File: src/rtl/digiota_pkg.sv
`default_nettype none
// ============================================================================
//  Module      : digiota_pkg
//  Description : Shared state encoding and defaults for the OTA channel
//                scheduler.
//  Revision    : 1.0 - initial release
// ============================================================================
package digiota_pkg;

    typedef enum logic [2:0] {
        ST_IDLE   = 3'd0,
        ST_SELECT = 3'd1,
        ST_SETTLE = 3'd2,
        ST_SAMPLE = 3'd3,
        ST_COMMIT = 3'd4
    } state_e;

    localparam int N_CH_DEF     = 4;
    localparam int SETTLE_DEF   = 3;
    localparam int AVG_LOG2_DEF = 2;

    function automatic int sample_n(input int avg_log2);
        return 1 << avg_log2;
    endfunction

endpackage
`default_nettype wire

File: src/rtl/digiota_rr_pick.sv
`default_nettype none
// ============================================================================
//  Module      : digiota_rr_pick
//  Description : Combinational round-robin finder: first set mask bit at or
//                after ptr (wrapping), plus whether it is the highest set bit.
//  Revision    : 1.0 - initial release
// ============================================================================
module digiota_rr_pick #(
    parameter int N_CH  = 4,
    parameter int PTR_W = 2
) (
    input  logic [N_CH-1:0]  mask,
    input  logic [PTR_W-1:0] ptr,
    output logic [PTR_W-1:0] idx,
    output logic             any,
    output logic             is_last
);

    logic [PTR_W:0]   w_dist [N_CH];
    logic [PTR_W:0]   w_best_dist;
    logic [PTR_W-1:0] w_hi_idx;

    // Distance of each channel from ptr going upward with wrap.
    generate
        for (genvar gi = 0; gi < N_CH; gi++) begin : g_dist
            assign w_dist[gi] = ((PTR_W+1)'(gi) >= {1'b0, ptr})
                              ? ((PTR_W+1)'(gi) - {1'b0, ptr})
                              : ((PTR_W+1)'(gi + N_CH) - {1'b0, ptr});
        end
    endgenerate

    always_comb begin
        idx         = '0;
        w_hi_idx    = '0;
        w_best_dist = (PTR_W+1)'(N_CH);
        for (int i = 0; i < N_CH; i++) begin
            if (mask[i] && (w_dist[i] < w_best_dist)) begin
                w_best_dist = w_dist[i];
                idx         = PTR_W'(i);
            end
            if (mask[i]) begin
                w_hi_idx = PTR_W'(i);
            end
        end
    end

    assign any     = |mask;
    assign is_last = any && (idx == w_hi_idx);

endmodule
`default_nettype wire

File: src/rtl/digiota_chan_sched.sv
`default_nettype none
// ============================================================================
//  Module      : digiota_chan_sched
//  Description : Round-robin sequencer time-sharing one digital-OTA comparator
//                among N_CH channels with settle, multi-sample majority vote.
//  Revision    : 1.0 - initial release
// ============================================================================
module digiota_chan_sched
    import digiota_pkg::*;
#(
    parameter int N_CH       = N_CH_DEF,
    parameter int SETTLE_CYC = SETTLE_DEF,
    parameter int AVG_LOG2   = AVG_LOG2_DEF
) (
    input  logic                    clk,
    input  logic                    rst_n,
    input  logic                    ena,
    input  logic [N_CH-1:0]         ch_mask,
    input  logic                    cmp_valid,
    input  logic                    cmp_out,
    output logic [$clog2(N_CH)-1:0] sel,
    output logic                    ota_en,
    output logic [N_CH-1:0]         result,
    output logic [N_CH-1:0]         result_vld,
    output logic                    frame_done,
    output logic                    timeout_err
);

    localparam int PTR_W    = $clog2(N_CH);
    localparam int SAMPLE_N = sample_n(AVG_LOG2);
    localparam int CNT_W    = AVG_LOG2 + 1;
    localparam int SET_W    = (SETTLE_CYC > 1) ? $clog2(SETTLE_CYC) : 1;

    localparam logic [2:0] c_ST_IDLE   = ST_IDLE;
    localparam logic [2:0] c_ST_SELECT = ST_SELECT;
    localparam logic [2:0] c_ST_SETTLE = ST_SETTLE;
    localparam logic [2:0] c_ST_SAMPLE = ST_SAMPLE;
    localparam logic [2:0] c_ST_COMMIT = ST_COMMIT;

    logic [2:0]       r_state;
    logic [PTR_W-1:0] r_ptr;
    logic [PTR_W-1:0] r_sel;
    logic             r_last;
    logic [SET_W-1:0] r_settle_cnt;
    logic [CNT_W-1:0] r_samp_cnt;
    logic [CNT_W-1:0] r_ones_cnt;
    logic [CNT_W-1:0] r_valid_cnt;
    logic [N_CH-1:0]  r_result;
    logic [N_CH-1:0]  r_result_vld;
    logic             r_frame_done;
    logic             r_timeout_err;

    logic [PTR_W-1:0] w_pick_idx;
    logic             w_pick_any;
    logic             w_pick_last;
    logic             w_run;
    logic             w_no_samples;
    logic [CNT_W:0]   w_ones_x2;
    logic [CNT_W:0]   w_valid_ext;
    logic [PTR_W-1:0] w_ptr_next;
    logic [N_CH-1:0]  w_result_next;
    logic [N_CH-1:0]  w_vld_next;

    digiota_rr_pick #(
        .N_CH  (N_CH),
        .PTR_W (PTR_W)
    ) u_rr_pick (
        .mask    (ch_mask),
        .ptr     (r_ptr),
        .idx     (w_pick_idx),
        .any     (w_pick_any),
        .is_last (w_pick_last)
    );

    assign w_run        = ena && (|ch_mask);
    assign w_no_samples = (r_valid_cnt == '0);
    assign w_ones_x2    = {r_ones_cnt, 1'b0};
    assign w_valid_ext  = {1'b0, r_valid_cnt};
    assign w_ptr_next   = (r_sel == PTR_W'(N_CH - 1)) ? '0 : (r_sel + PTR_W'(1));

    // Vote on commit; a tie keeps the previous bit. Masked-off channels lose valid.
    always_comb begin
        w_result_next = r_result;
        w_vld_next    = r_result_vld;
        if (r_state == c_ST_COMMIT) begin
            if (w_no_samples) begin
                w_vld_next[r_sel] = 1'b0;
            end else begin
                w_vld_next[r_sel] = 1'b1;
                if (w_ones_x2 > w_valid_ext) begin
                    w_result_next[r_sel] = 1'b1;
                end else if (w_ones_x2 < w_valid_ext) begin
                    w_result_next[r_sel] = 1'b0;
                end
            end
        end
        w_vld_next = w_vld_next & ch_mask;
    end

    always_ff @(posedge clk or negedge rst_n) begin
        if (!rst_n) begin
            r_state       <= c_ST_IDLE;
            r_ptr         <= '0;
            r_sel         <= '0;
            r_last        <= 1'b0;
            r_settle_cnt  <= '0;
            r_samp_cnt    <= '0;
            r_ones_cnt    <= '0;
            r_valid_cnt   <= '0;
            r_result      <= '0;
            r_result_vld  <= '0;
            r_frame_done  <= 1'b0;
            r_timeout_err <= 1'b0;
        end else begin
            r_result      <= w_result_next;
            r_result_vld  <= w_vld_next;
            r_frame_done  <= (r_state == c_ST_COMMIT) && r_last;
            r_timeout_err <= (r_state == c_ST_COMMIT) && w_no_samples;

            case (r_state)
                c_ST_IDLE: begin
                    if (w_run) begin
                        r_state <= c_ST_SELECT;
                    end
                end
                c_ST_SELECT: begin
                    if (!ena || !w_pick_any) begin
                        r_state <= c_ST_IDLE;
                    end else begin
                        r_sel        <= w_pick_idx;
                        r_last       <= w_pick_last;
                        r_settle_cnt <= SET_W'(SETTLE_CYC - 1);
                        r_ones_cnt   <= '0;
                        r_valid_cnt  <= '0;
                        r_state      <= c_ST_SETTLE;
                    end
                end
                c_ST_SETTLE: begin
                    if (!ena) begin
                        r_state <= c_ST_IDLE;
                    end else if (r_settle_cnt == '0) begin
                        r_samp_cnt <= '0;
                        r_state    <= c_ST_SAMPLE;
                    end else begin
                        r_settle_cnt <= r_settle_cnt - SET_W'(1);
                    end
                end
                c_ST_SAMPLE: begin
                    if (!ena) begin
                        r_state <= c_ST_IDLE;
                    end else begin
                        if (cmp_valid) begin
                            r_valid_cnt <= r_valid_cnt + CNT_W'(1);
                            r_ones_cnt  <= r_ones_cnt + CNT_W'(cmp_out);
                        end
                        if (r_samp_cnt == CNT_W'(SAMPLE_N - 1)) begin
                            r_state <= c_ST_COMMIT;
                        end else begin
                            r_samp_cnt <= r_samp_cnt + CNT_W'(1);
                        end
                    end
                end
                c_ST_COMMIT: begin
                    r_ptr   <= w_ptr_next;
                    r_state <= w_run ? c_ST_SELECT : c_ST_IDLE;
                end
                default: begin
                    r_state <= c_ST_IDLE;
                end
            endcase
        end
    end

    assign sel         = r_sel;
    assign ota_en      = (r_state == c_ST_SETTLE) || (r_state == c_ST_SAMPLE);
    assign result      = r_result;
    assign result_vld  = r_result_vld;
    assign frame_done  = r_frame_done;
    assign timeout_err = r_timeout_err;

endmodule
`default_nettype wire

File: config.mk
export PLATFORM = asap7
export DESIGN_NAME = digiota_chan_sched
export DESIGN_NICKNAME = d
export VERILOG_FILES = /design/src/rtl/digiota_pkg.sv /design/src/rtl/digiota_rr_pick.sv /design/src/rtl/digiota_chan_sched.sv
export SDC_FILE = /design/constraint.sdc
export NUM_CORES = 1
export LEC_CHECK = 0
export ABC_AREA = 1
export BUFFER_PORTS_ARGS = -buffer_cell BUFx2_ASAP7_75t_R
export CORE_UTILIZATION = 45
export CORNER = BC
export CTS_CLUSTER_DIAMETER = 50
export CTS_CLUSTER_SIZE = 30
export DETAILED_ROUTE_END_ITERATION = 10
export GPL_TIMING_DRIVEN = 0
export PLACE_DENSITY = 0.61
export SYNTH_ARGS = -nofsm -noshare
export SYNTH_HDL_FRONTEND = slang
export SYNTH_SLANG_ARGS = --single-unit
File: constraint.sdc
# times in ps, capacitances in fF
create_clock -name clk -period 195 [get_ports clk]
set_input_delay 9.75 -clock clk [delete_from_list [all_inputs] [get_ports clk]]
set_output_delay 9.75 -clock clk [all_outputs]
set_load 3 [all_outputs]
Word-level counts from Yosys, hierarchy flattened
Index checks and enable logic that the tools add are counted.
Widths: inputs -> output; s select.
{"block": "op_classes", "add_sub_neg": 12, "multipliers": 0, "div": 0, "order_cmp": 11, "eq_ne": 17, "shifts": 0, "muxes": 43, "bitwise_logic": 8, "reduce_logical": 27}
{"cell": "$mux 3", "n": 20}
{"cell": "$mux 2", "n": 9}
{"cell": "$pmux 3 s2", "n": 3}
{"cell": "$mux 4", "n": 4}
{"cell": "$ne 2x2->1 const B", "n": 8}
{"cell": "$pmux 3 s5", "n": 1}
{"cell": "$and 4x4->4", "n": 3}
{"cell": "$eq 3x2->1 const B", "n": 3}
{"cell": "$logic_and 1x1->1", "n": 9}
{"cell": "$lt 3x3->1", "n": 3}
{"cell": "$sub 3x2->3 const A", "n": 3}
{"cell": "$or 4x4->4", "n": 2}
{"cell": "$reduce_and 4->1", "n": 2}
{"cell": "$reduce_bool 2->1", "n": 4}
{"cell": "$add 3x1->3 const B", "n": 2}
{"cell": "$logic_not 3->1", "n": 2}
{"cell": "$ne 3x3->1 const B", "n": 2}
{"cell": "$reduce_and 3->1", "n": 2}
{"cell": "$sub 1x2->3 const A", "n": 2}
{"cell": "$sub 2x2->3 const A", "n": 2}
{"cell": "$reduce_and 5->1", "n": 1}
{"cell": "$ge 1x2->1 const A", "n": 2}
{"cell": "$gt 4x3->1", "n": 1}
{"cell": "$lt 4x3->1", "n": 1}
{"cell": "other kinds (21)", "n": 27}
{"block": "word_totals", "ff_bits": 29, "latchBits": 0, "ram_bits": 0, "rom_bits": 0, "in_bits": 9, "output_inout_bits": 13, "elab_cells": 130, "mem_count": 0}

Longest topological paths before layout
Gate-level depths: netlist (run 1).
{"block": "logic_depth", "word_depth": 16, "mapped_depth": 10, "depth_no_buf": 9}

Cells and area by module
A second synthesis (run 1) with hierarchy kept.
{"block": "hier_totals", "hier_cells": 254, "hier_area_um2": 32.718}
{"mod": "digiota_chan_sched", "instances": 1, "cells_each": 213, "area_each_um2": 28.416, "seq_area_each_um2": 10.993}
{"mod": "digiota_rr_pick", "instances": 1, "cells_each": 41, "area_each_um2": 4.301, "seq_area_each_um2": 0.000}

Worst setup path before layout (run 1)
OpenSTA, ideal clock, no wires.
{"block": "synth_timing", "path_kind": "register to register", "startpoint": "register r_state[2]", "endpoint": "register r_result[1] (netlist: result[1])", "setup_time_ps": 14.7, "arrival_time_ps": 172.4, "t_required_ps": 180.3, "path_slack_ps": 7.8, "path_stages_with_launch": 9, "n_path_buf": 1, "synth_period_minus_slack_ps": 187.2, "cell_sequence": "DFFASRHQNx1 > INVx2 > AND3x1 > BUFx3 > NAND2x1 > AOI21x1 > NAND2x1 > NOR2x1 > AO21x1"}
{"block": "synth_via", "elab_chain_cells": 2}
{"item": "start, declared", "line_no": "digiota_chan_sched.sv:40", "source": "logic [2:0] r_state;"}
{"item": "start signal, assigned", "line_no": "digiota_chan_sched.sv:102", "source": "r_state <= c_ST_IDLE;"}
{"item": "start signal, assigned", "line_no": "digiota_chan_sched.sv:123", "source": "r_state <= c_ST_SELECT;"}
{"item": "start signal, assigned", "line_no": "digiota_chan_sched.sv:128", "source": "r_state <= c_ST_IDLE;"}
{"item": "$eq 3x3->1", "line_no": "digiota_chan_sched.sv:85", "source": "if (r_state == c_ST_COMMIT) begin"}
{"item": "$reduce_and 3->1 (no source line)"}
{"item": "end signal, assigned", "line_no": "digiota_chan_sched.sv:115", "source": "r_result <= w_result_next;"}
{"item": "end, declared", "line_no": "digiota_chan_sched.sv:48", "source": "logic [N_CH-1:0] r_result;"}
Every way passes these cells.
A chain may end at the register's enable or synchronous reset.

Worst setup path in the final report (run 1)
{"block": "layout_timing", "startpoint": "register r_state[2]", "endpoint": "register r_valid_cnt[2]"}
{"block": "layout_via", "elab_chain_cells": 3, "elab_cells_between_ends": 8, "classes_between": "eq/ne: 5; mux: 1; reduce/logical: 2"}
{"item": "$eq 3x2->1 or $eq 3x1->1 (tied branches)", "line_no": "digiota_chan_sched.sv:120", "source": "case (r_state)"}
{"item": "$ne 2x2->1 (no source line) or $reduce_bool 2->1 (tied branches)"}
{"item": "$reduce_and 4->1 (no source line)"}
{"item": "end signal, assigned", "line_no": "digiota_chan_sched.sv:153", "source": "r_valid_cnt <= r_valid_cnt + CNT_W'(1);"}
{"item": "end, declared", "line_no": "digiota_chan_sched.sv:47", "source": "logic [CNT_W-1:0] r_valid_cnt;"}
Several ways; a longest one is shown, not always the timed one.

==> results of run 1 <==
[placed cells by master (no fill, tap or decap), drive strengths merged, types with 2 or more instances in the layout]
cell type	instances
OA21	8
BUF	48
AOI21	9
OAI21	17
NOR2	23
DFFASRHQN	29
AND2	8
OA211	2
TIEHI	29
NAND2	33
INV	47
AND3	13
AO21	22
[cell families after synthesis]
family          share of synthesized area
xor+xnor                          0.00571
flops                               0.391
buf+inv                             0.101
compound gates                      0.230
simple gates                        0.270
other cells                       0.00156
[layout make-up]
cell class	instances	area, sq um	share of cell area
multi-input combinational	142	14.4	0.412
sequential	29	11.0	0.315
timing repair buffer	37	2.83	0.0811
inverter	46	2.30	0.0660
tap	56	1.63	0.0468
tie	29	1.27	0.0364
clock buffer	7	0.831	0.0238
buffer	4	0.569	0.0163
clock inverter	1	0.0875	0.00251
[registers in the layout, indices dropped and copies added (netlist names), 2 cells and up]
| register | flops |
|---|---|
| r_ptr | 2 |
| r_samp_cnt | 3 |
| result | 4 |
| r_valid_cnt | 3 |
| r_ones_cnt | 3 |
| result_vld | 4 |
| sel | 2 |
| r_settle_cnt | 2 |
| r_state | 3 |
[tightest hold or removal path, delay by kind of cell]
family / cells / cell delay, ps
buffers and inverters: 2 / 29
AO/OA/AOI/OAI: 1 / 15
[layer usage]
metal / routed length (microns) / track usage / vias to the layer above
M7: 0 / 0 / -
M6: 0 / 0 / 0
M5: 10 / 0.0177 / 0
M4: 39 / 0.0215 / 11
M3: 227 / 0.127 / 85
M2: 199 / 0.147 / 1079
M1: - / - / 813
[cell usage after synthesis]
library cell and number:
INVx1 38, DFFASRHQNx1 29, NAND2x1 27, AO21x1 22
NOR2x1 22, OAI21x1 17, AND3x1 12, AOI21x1 9
AND2x2 8, OA21x2 8, NAND2x2 6, INVx2 4
OA211x2 2, AND3x2 1, AO221x1 1, AOI211x1 1
AOI22x1 1, BUFx12f 1, BUFx2 1, BUFx3 1
BUFx4f 1, INVx3 1, INVx4 1, INVx5 1
INVx8 1, NAND3x1 1, NOR2x2 1, NOR3x1 1
OR4x1 1, TIEHIx1 1, XNOR2x2 1
[power groups by stage]
stage	clock, mW	sequential (mW)	combinational, mW
CTS	0.197	0.312	0.583
detailed placement	0	0.318	0.574
finish	0.194	0.305	0.629
global route	0.204	0.310	0.661
global placement	0	0.318	0.572
floorplan	0	0.313	0.505
[final timing paths]
check	to	from	slack, ps
min in group asynchronous	r_settle_cnt[1]	rst_n	7
min	result_vld[2]	ch_mask[2]	2
max reg2reg	r_valid_cnt[2]	r_state[2]	5
max	r_valid_cnt[2]	r_state[2]	5
max in group asynchronous	result[3]	rst_n	165
min reg2reg	r_samp_cnt[2]	r_samp_cnt[2]	39
[repair_timing]
item / 4_1_cts / 5_1_grt
setup buffers: 2 / 7
resized for setup: 0 / 3
gates cloned: 0 / 0
endpoints found under the hold margin: 35 / 0
setup endpoints to repair: 4 / 10
hold buffers: 8 / 0
[through the flow]
| step | total power, mW | utilization |
|---|---|---|
| after floorplan | 0.818 | - |
| after global placement | 0.890 | 0.548 |
| after detailed placement | 0.892 | 0.548 |
| after CTS | 1.09 | 0.576 |
| after global routing | 1.17 | 0.589 |
| final | 1.13 | 0.589 |
==> flow_metrics.tcl, run 1 <==
set metrics [dict create \
    ys_types 31 \
    power_leakage_nw 18.7 \
    synthToLayoutAreaGrowth_pct 24.2 \
    grt_max_degree 30 \
    viasPerCell 5.66 \
    p_sw_uw 514 \
    period_share 0.973 \
    p_clk_frac 0.172 \
    placed_cells 326 \
    synth_top_cell_by_area "DFFASRHQNx1" \
    worstMarginPinSlew_ps 101 \
    rr_worst_depth 7 \
    numCtsBuffers 5 \
    drt_pass1_iterations 2 \
    gp_congestion 0.516 \
    status "finished clean" \
    syn_area_sq_um 28.1 \
    drive_gt1_frac 0.288 \
    start_util 0.475 \
    hold_class "in2reg" \
    grt.total_usage 0.0640 \
    insertion_delay_ps 37 \
    overflow 0 \
    cts-root-buf "BUFx2" \
    p_sw_frac 0.455 \
    cp_max_fo 10 \
    slew_headroom 0.686 \
    diodes 0 \
    fin_hold_ws_ps 2.32 \
    drc 0 \
    power_frac_comb 0.557 \
    whs_path_depth 3 \
    placed_area_sq_um 32.4 \
    critPathTopFamily "simple AND/OR/NAND/NOR gates" \
    yosys.area.top_type_share 0.391 \
    cp.depth 7 \
    fin_skew_ps 3.33 \
    cts_tree "done" \
    drv_slew 0 \
    fp.dieH_microns 9.90 \
    rows 28 \
    postSynthAreaPerCell_sq_um 0.127 \
    cp-start-kind "flip-flop" \
    dp_slack_ps -3.47 \
    htreeDepth 2 \
    crit_slowest_cell "DFFASRHQNx1" \
    coreArea_sq_um 59.2 \
    clk_pin_slew_ps 24 \
    clock-sinks 29 \
    maxCapViolations 0 \
    grt_pass1_vias 1825 \
    die_w_microns 9.90 \
    synth.area.top_cells "DFFASRHQNx1 39%, NAND2x1 8.4%, OAI21x1 7.1%" \
    hold_viol_final 0 \
    setup_ws_ps 5.18 \
    port_buffers 20 \
    stdcell_area_sq_um 34.9 \
    tns_ps 0 \
    clock.fmax_ghz 5.27 \
    power_frac_seq 0.271 \
    wl_microns 476 \
    power_density_nw_per_um2 32300 \
    synthCells 222 \
    wl_per_cell_microns 1.36 \
    endpoint_kind "flip-flop" \
    ant_nets 0 \
    seq_area_frac_synth 0.391 \
    finalNonFillerCells 351 \
    crit_type "reg2reg" \
    crit_arrival_ps 214 \
    vias 1988 \
    ys_seq_elements 29 \
    io_pins 22 \
    grt_pass1_wl_microns 812 \
    required_ps 219 \
    setup_viol 0 \
    dpl.hpwl_microns 358 \
    path_cells "AND3x4 > NAND2x1 > INVx2 > AOI21x1 > BUFx12f > NAND2x2 > OAI21x1" \
    cpPeakStageDelay_ps 58 \
    dieArea_sq_um 98.0 \
    yosysWarnings 1 \
    ir_drop_mv 7.82 \
    drt-initial-drc-count 24 \
    intPower_uw 614 \
    fin_crit_ps 190 \
    crit_buf_inv 2 \
    nFillCells 354 \
    layout.nets 303 \
    cts_max_path_buffers 2 \
]
(Power assumes the default switching activity.)
==> run 2, diff against run 1 <==
- BUFFER_PORTS_ARGS: -buffer_cell BUFx2_ASAP7_75t_R -> -buffer_cell BUFx4_ASAP7_75t_R
==> run 2 against run 1 <==
  * Sequential share of layout area up 0.20 points
  * Final cell count decreased by 2.3%
  * Sequential power is 1% higher
  * Sequential cell count stayed put
  * Total power down 2.0%
  * Clock skew grew 0.096 ps
  * Combinational power is 3.7% lower
  * Clock power fell by 2%
  * Critical path depth is 1 higher
  * Die area did not move
  * Worst hold slack gained 0.93 ps
  * Critical path type unchanged
  * Critical endpoint is now result[3]
==> flow_metrics.tcl, run 2 (synthesis results as in run 1) <==
set metrics [dict create \
    rows 28 \
    power_leakage_nw 18.7 \
    setup_viol 0 \
    coreArea_sq_um 59.2 \
    viasPerCell 5.56 \
    required_ps 220 \
    cts_tree "done" \
    hold_class "in2reg" \
    maxCapViolations 0 \
    finalNonFillerCells 343 \
    power_frac_seq 0.279 \
    start_util 0.475 \
    fin_skew_ps 3.43 \
    drc 0 \
    placed_cells 326 \
    power_frac_comb 0.549 \
    design_power_total_mw 1.11 \
    cp_max_fo 9 \
    overflow 0 \
    drv_slew 0 \
    p_clk_frac 0.172 \
    intPower_uw 608 \
    setup_ws_ps 8.16 \
    multi_input_area_sq_um 14.2 \
    final_core_util 0.586 \
    fin_crit_ps 187 \
    crit_arrival_ps 211 \
    rsz0062_at_grt "false" \
    synthToLayoutAreaGrowth_pct 23.4 \
    ant_nets 0 \
    dieArea_sq_um 98.0 \
    status "finished clean" \
    crit_type "reg2reg" \
    layout_commonest_cell "INVx1" \
    stdcell_area_sq_um 34.7 \
    endpoint_kind "flip-flop" \
    vias 1907 \
    clk_pin_slew_ps 22 \
    drt-initial-drc-count 21 \
    tns_ps 0 \
    cpMostUsedCell "NAND2x1" \
    io_pins 22 \
    drt_pass1_iterations 2 \
    period_share 0.958 \
    fin_hold_ws_ps 3.25 \
    grt.total_usage 0.0631 \
    p_sw_uw 497 \
    insertion_delay_ps 37 \
    clock-sinks 29 \
    grt_pass1_wl_microns 790 \
    htreeDepth 2 \
    critPathTopFamily "flip-flops" \
    die_w_microns 9.90 \
    grt_max_degree 30 \
    regArea_sq_um 11.0 \
    cts_max_path_buffers 2 \
    fp.dieH_microns 9.90 \
    cp-start-kind "flip-flop" \
    power_density_nw_per_um2 31900 \
    placed_area_sq_um 33.0 \
    dp_slack_ps -3.30 \
    clock.fmax_ghz 5.35 \
    drive_gt1_frac 0.265 \
    worstMarginPinSlew_ps 93.8 \
    wl_per_cell_microns 1.36 \
    cpPeakStageDelay_ps 51 \
    wl_microns 466 \
    hold_viol_final 0 \
    crit_buf_inv 2 \
    path_cells "BUFx3 > AND3x1 > BUFx6f > NAND2x1 > AOI21x1 > NAND2x1 > NOR2x1 > AO21x1" \
    dpl.hpwl_microns 361 \
    crit_slowest_cell "DFFASRHQNx1" \
    slew_headroom 0.707 \
    numCtsBuffers 5 \
    grt_pass1_vias 1729 \
    final_cell_mix "38 x INVx1, 29 x DFFASRHQNx1, 29 x TIEHIx1" \
    cts-root-buf "BUFx2" \
    diodes 0 \
    p_sw_frac 0.449 \
    gp_congestion 0.527 \
    nFillCells 365 \
    port_buffers 20 \
    layout.nets 295 \
    ir_drop_mv 7.20 \
]
[run 2: cell count changes in the layout (fill, tap and decap cells not counted)]
| cell | delta |
|---|---|
| AND3x2 | +1 |
| AND3x4 | -1 |
| BUFx2 | -22 |
| BUFx3 | -5 |
| BUFx4 | +20 |
| BUFx4f | -1 |
| BUFx6f | +1 |
| INVx4 | -1 |
| NAND2x1 | +1 |
| NAND2x2 | -1 |
[run 2: path summary, 6_finish.rpt]
check                                   start            end  slack (ps)  depth (start not counted)
worst max-delay path               r_state[1]      result[3]           8                          8
worst min-delay path               ch_mask[0]  result_vld[0]           3                          3
worst max register to register     r_state[1]      result[3]           8                          8
worst min register to register  r_samp_cnt[2]  r_samp_cnt[2]          40                          1
max in group asynchronous               rst_n  result_vld[1]         160                          3
min in group asynchronous               rst_n  r_samp_cnt[0]          12                          3
[run 2: routing by layer]
layer | vias to the layer above | wire length, microns | global-route usage
M1 | 797 | - | -
M2 | 1035 | 206 | 0.149
M3 | 62 | 222 | 0.120
M4 | 13 | 27 | 0.0207
M5 | 0 | 10 | 0.0189
M6 | 0 | 0 | 0
M7 | - | 0 | 0
[run 2: layout make-up]
type | instances | share of cell area
Inverter | 46 | 0.0664
Clock buffer | 8 | 0.0261
Tie cell | 29 | 0.0366
Timing Repair Buffer | 29 | 0.0795
Multi-Input combinational cell | 142 | 0.410
Buffer | 4 | 0.0172
Sequential cell | 29 | 0.317
Tap cell | 56 | 0.0471
[run 2: worst register-to-register path: cells and delay by family, from the launching register on]
family / cells / stage delay, ps
compound gates: 2 / 35
buf+inv: 2 / 35
flops: 1 / 51
simple gates: 4 / 54
[run 2: timing repair]
action                                  in CTS  in global routing
endpoints found under the hold margin       32                  0
endpoints found under the setup margin       4                  8
pin swaps                                    0                  1
hold buffers                                 5                  0
resized for setup                            0                  1
setup buffers                                1                  3
[run 2: power groups by stage]
stage | Clock, mW | Combinational (mW) | Sequential [mW]
2_1_floorplan | 0 | 0.505 | 0.313
3_3_place_gp | 0 | 0.583 | 0.318
3_5_place_dp | 0 | 0.583 | 0.319
4_1_cts | 0.195 | 0.592 | 0.311
5_1_grt | 0.199 | 0.637 | 0.313
6_report | 0.190 | 0.606 | 0.309
==> run 3, diff against run 2 <==
- CAP_MARGIN: default -> 25
- GPL_TIMING_DRIVEN: 0 -> default
==> run 3 against run 2 <==
  * Non-clock buffer count did not move
  * Largest power group unchanged
  * Setup slack improved by 2.9 ps
  * Global-route usage fell by 0.27 points
  * Via count fell by 0.16%
  * Clock skew fell by 0.082 ps
==> flow_metrics.tcl, run 3 (synthesis results as in run 1) <==
set metrics [dict create \
    layout.nets 295 \
    rows 28 \
    rsz0062_at_grt "false" \
    crit_type "reg2reg" \
    die_w_microns 9.90 \
    crit_slowest_cell "DFFASRHQNx1" \
    placed_area_sq_um 33.3 \
    setup_viol 0 \
    cts_tree "done" \
    hold_class "in2reg" \
    grt.total_usage 0.0604 \
    cts_max_path_buffers 2 \
    coreArea_sq_um 59.2 \
    rr_worst_depth 7 \
    htreeDepth 2 \
    grt_pass1_vias 1731 \
    cts_resized 0 \
    io_pins 22 \
    status "finished clean" \
    diodes 0 \
    path_cells "INVx2 > AND3x1 > NAND2x1 > AOI21x1 > NAND2x1 > NOR2x1 > AO21x1" \
    fin_crit_ps 184 \
    r2r-start "r_state[2]" \
    power_density_nw_per_um2 31900 \
    power_leakage_nw 18.5 \
    cp_max_fo 7 \
    regArea_sq_um 11.0 \
    period_share 0.944 \
    cp-start-kind "flip-flop" \
    drc 0 \
    numCtsBuffers 5 \
    drt_pass1_iterations 3 \
    wl_m4_microns 32 \
    maxCapViolations 0 \
    worstMarginPinSlew_ps 95.5 \
    fp.dieH_microns 9.90 \
    critPathTopFamily "flip-flops" \
    fin_skew_ps 3.35 \
    wl_per_cell_microns 1.32 \
    multi_input_area_sq_um 14.2 \
    clk_pin_slew_ps 21 \
    cts-root-buf "BUFx2" \
    vias 1904 \
    viasPerCell 5.55 \
    clock-sinks 29 \
    crit_arrival_ps 208 \
    drt-initial-drc-count 59 \
    required_ps 219 \
    hold_viol_final 0 \
    hp-start "ch_mask[0]" \
    grt_pass1_wl_microns 767 \
    slew_headroom 0.701 \
    nFillCells 350 \
    rrSetupSlack_ps 11 \
    gp_congestion 0.532 \
    dieArea_sq_um 98.0 \
    wl_microns 453 \
    dpl.hpwl_microns 366 \
    final_cell_mix "38 x INVx1, 29 x DFFASRHQNx1, 29 x TIEHIx1" \
    start_util 0.475 \
    ant_nets 0 \
    grt_max_degree 30 \
    overflow 0 \
    cpMostUsedCell "NAND2x1" \
    r2r-end "result[1]" \
    cpPeakStageDelay_ps 62 \
    ir_drop_mv 7.41 \
    stdcell_area_sq_um 34.6 \
    drv_slew 0 \
    layout_commonest_cell "INVx1" \
    port_buffers 21 \
    synthToLayoutAreaGrowth_pct 23.0 \
    insertion_delay_ps 37 \
    whs_path_depth 3 \
    clock.fmax_ghz 5.44 \
    hold_end "result_vld[0]" \
    finalNonFillerCells 343 \
    tns_ps 0 \
    drt-m2-wl_microns 201 \
    endpoint_kind "flip-flop" \
    crit_buf_inv 1 \
    wl_m3_microns 211 \
    drive_gt1_frac 0.265 \
    placed_cells 331 \
]
run 3: power by group:
group / leakage, nW / total, mW / switching [mW] / internal [mW]
Combinational: 14.7 / 0.600 / 0.356 / 0.244
Sequential: 3.04 / 0.308 / 0.0581 / 0.250
Clock: 0.750 / 0.194 / 0.0797 / 0.115
Total: 18.5 / 1.10 / 0.494 / 0.609
run 3: worst max path at each step:
stage | start | end | depth (start not counted)
2_1_floorplan | r_state[2] | result[1] | 8
5_1_grt | r_state[2] | r_ones_cnt[1] | 7
6_report | r_state[2] | result[1] | 7
3_5_place_dp | r_state[2] | result[1] | 7
4_1_cts | r_state[2] | result[1] | 7
3_3_place_gp | r_state[2] | r_ones_cnt[1] | 7
run 3: area by class of cell:
type                    count  area share
flip-flops and latches     29       0.318
clock buffers               8      0.0274
tie cells                  29      0.0367
multi-input cells         142       0.411
repair buffers             33      0.0924
well taps                  56      0.0473
inverters                  46      0.0667
run 3: tightest hold or removal path, delay by kind of cell:
kind | cells | cell delay [ps]
AOI/OAI and AO/OA | 1 | 13
buffers and inverters | 2 | 31
run 3: metrics by stage:
step	power [mW]	setup slack, ps	util	hold WS [ps]
final	1.10	11.0	0.584	3.78
after detailed placement	0.915	14.1	0.563	20.6
after global routing	1.15	3.17	0.584	1.61
after CTS	1.11	10.6	0.584	2.57
after floorplan	0.818	7.84	-	-7.15
after global placement	0.917	14.6	0.563	20.5
run 3: metal layers:
metal	global-route usage	share of wire
M4	0.0207	0.071
M6	0	0
M3	0.115	0.47
M2	0.143	0.44
M5	0.0177	0.018
M7	0	0
run 3: what timing repair did:
| item | in CTS | in global routing |
|---|---|---|
| setup buffers | 0 | 0 |
| hold endpoints to repair | 31 | 0 |
| hold buffers | 4 | 0 |
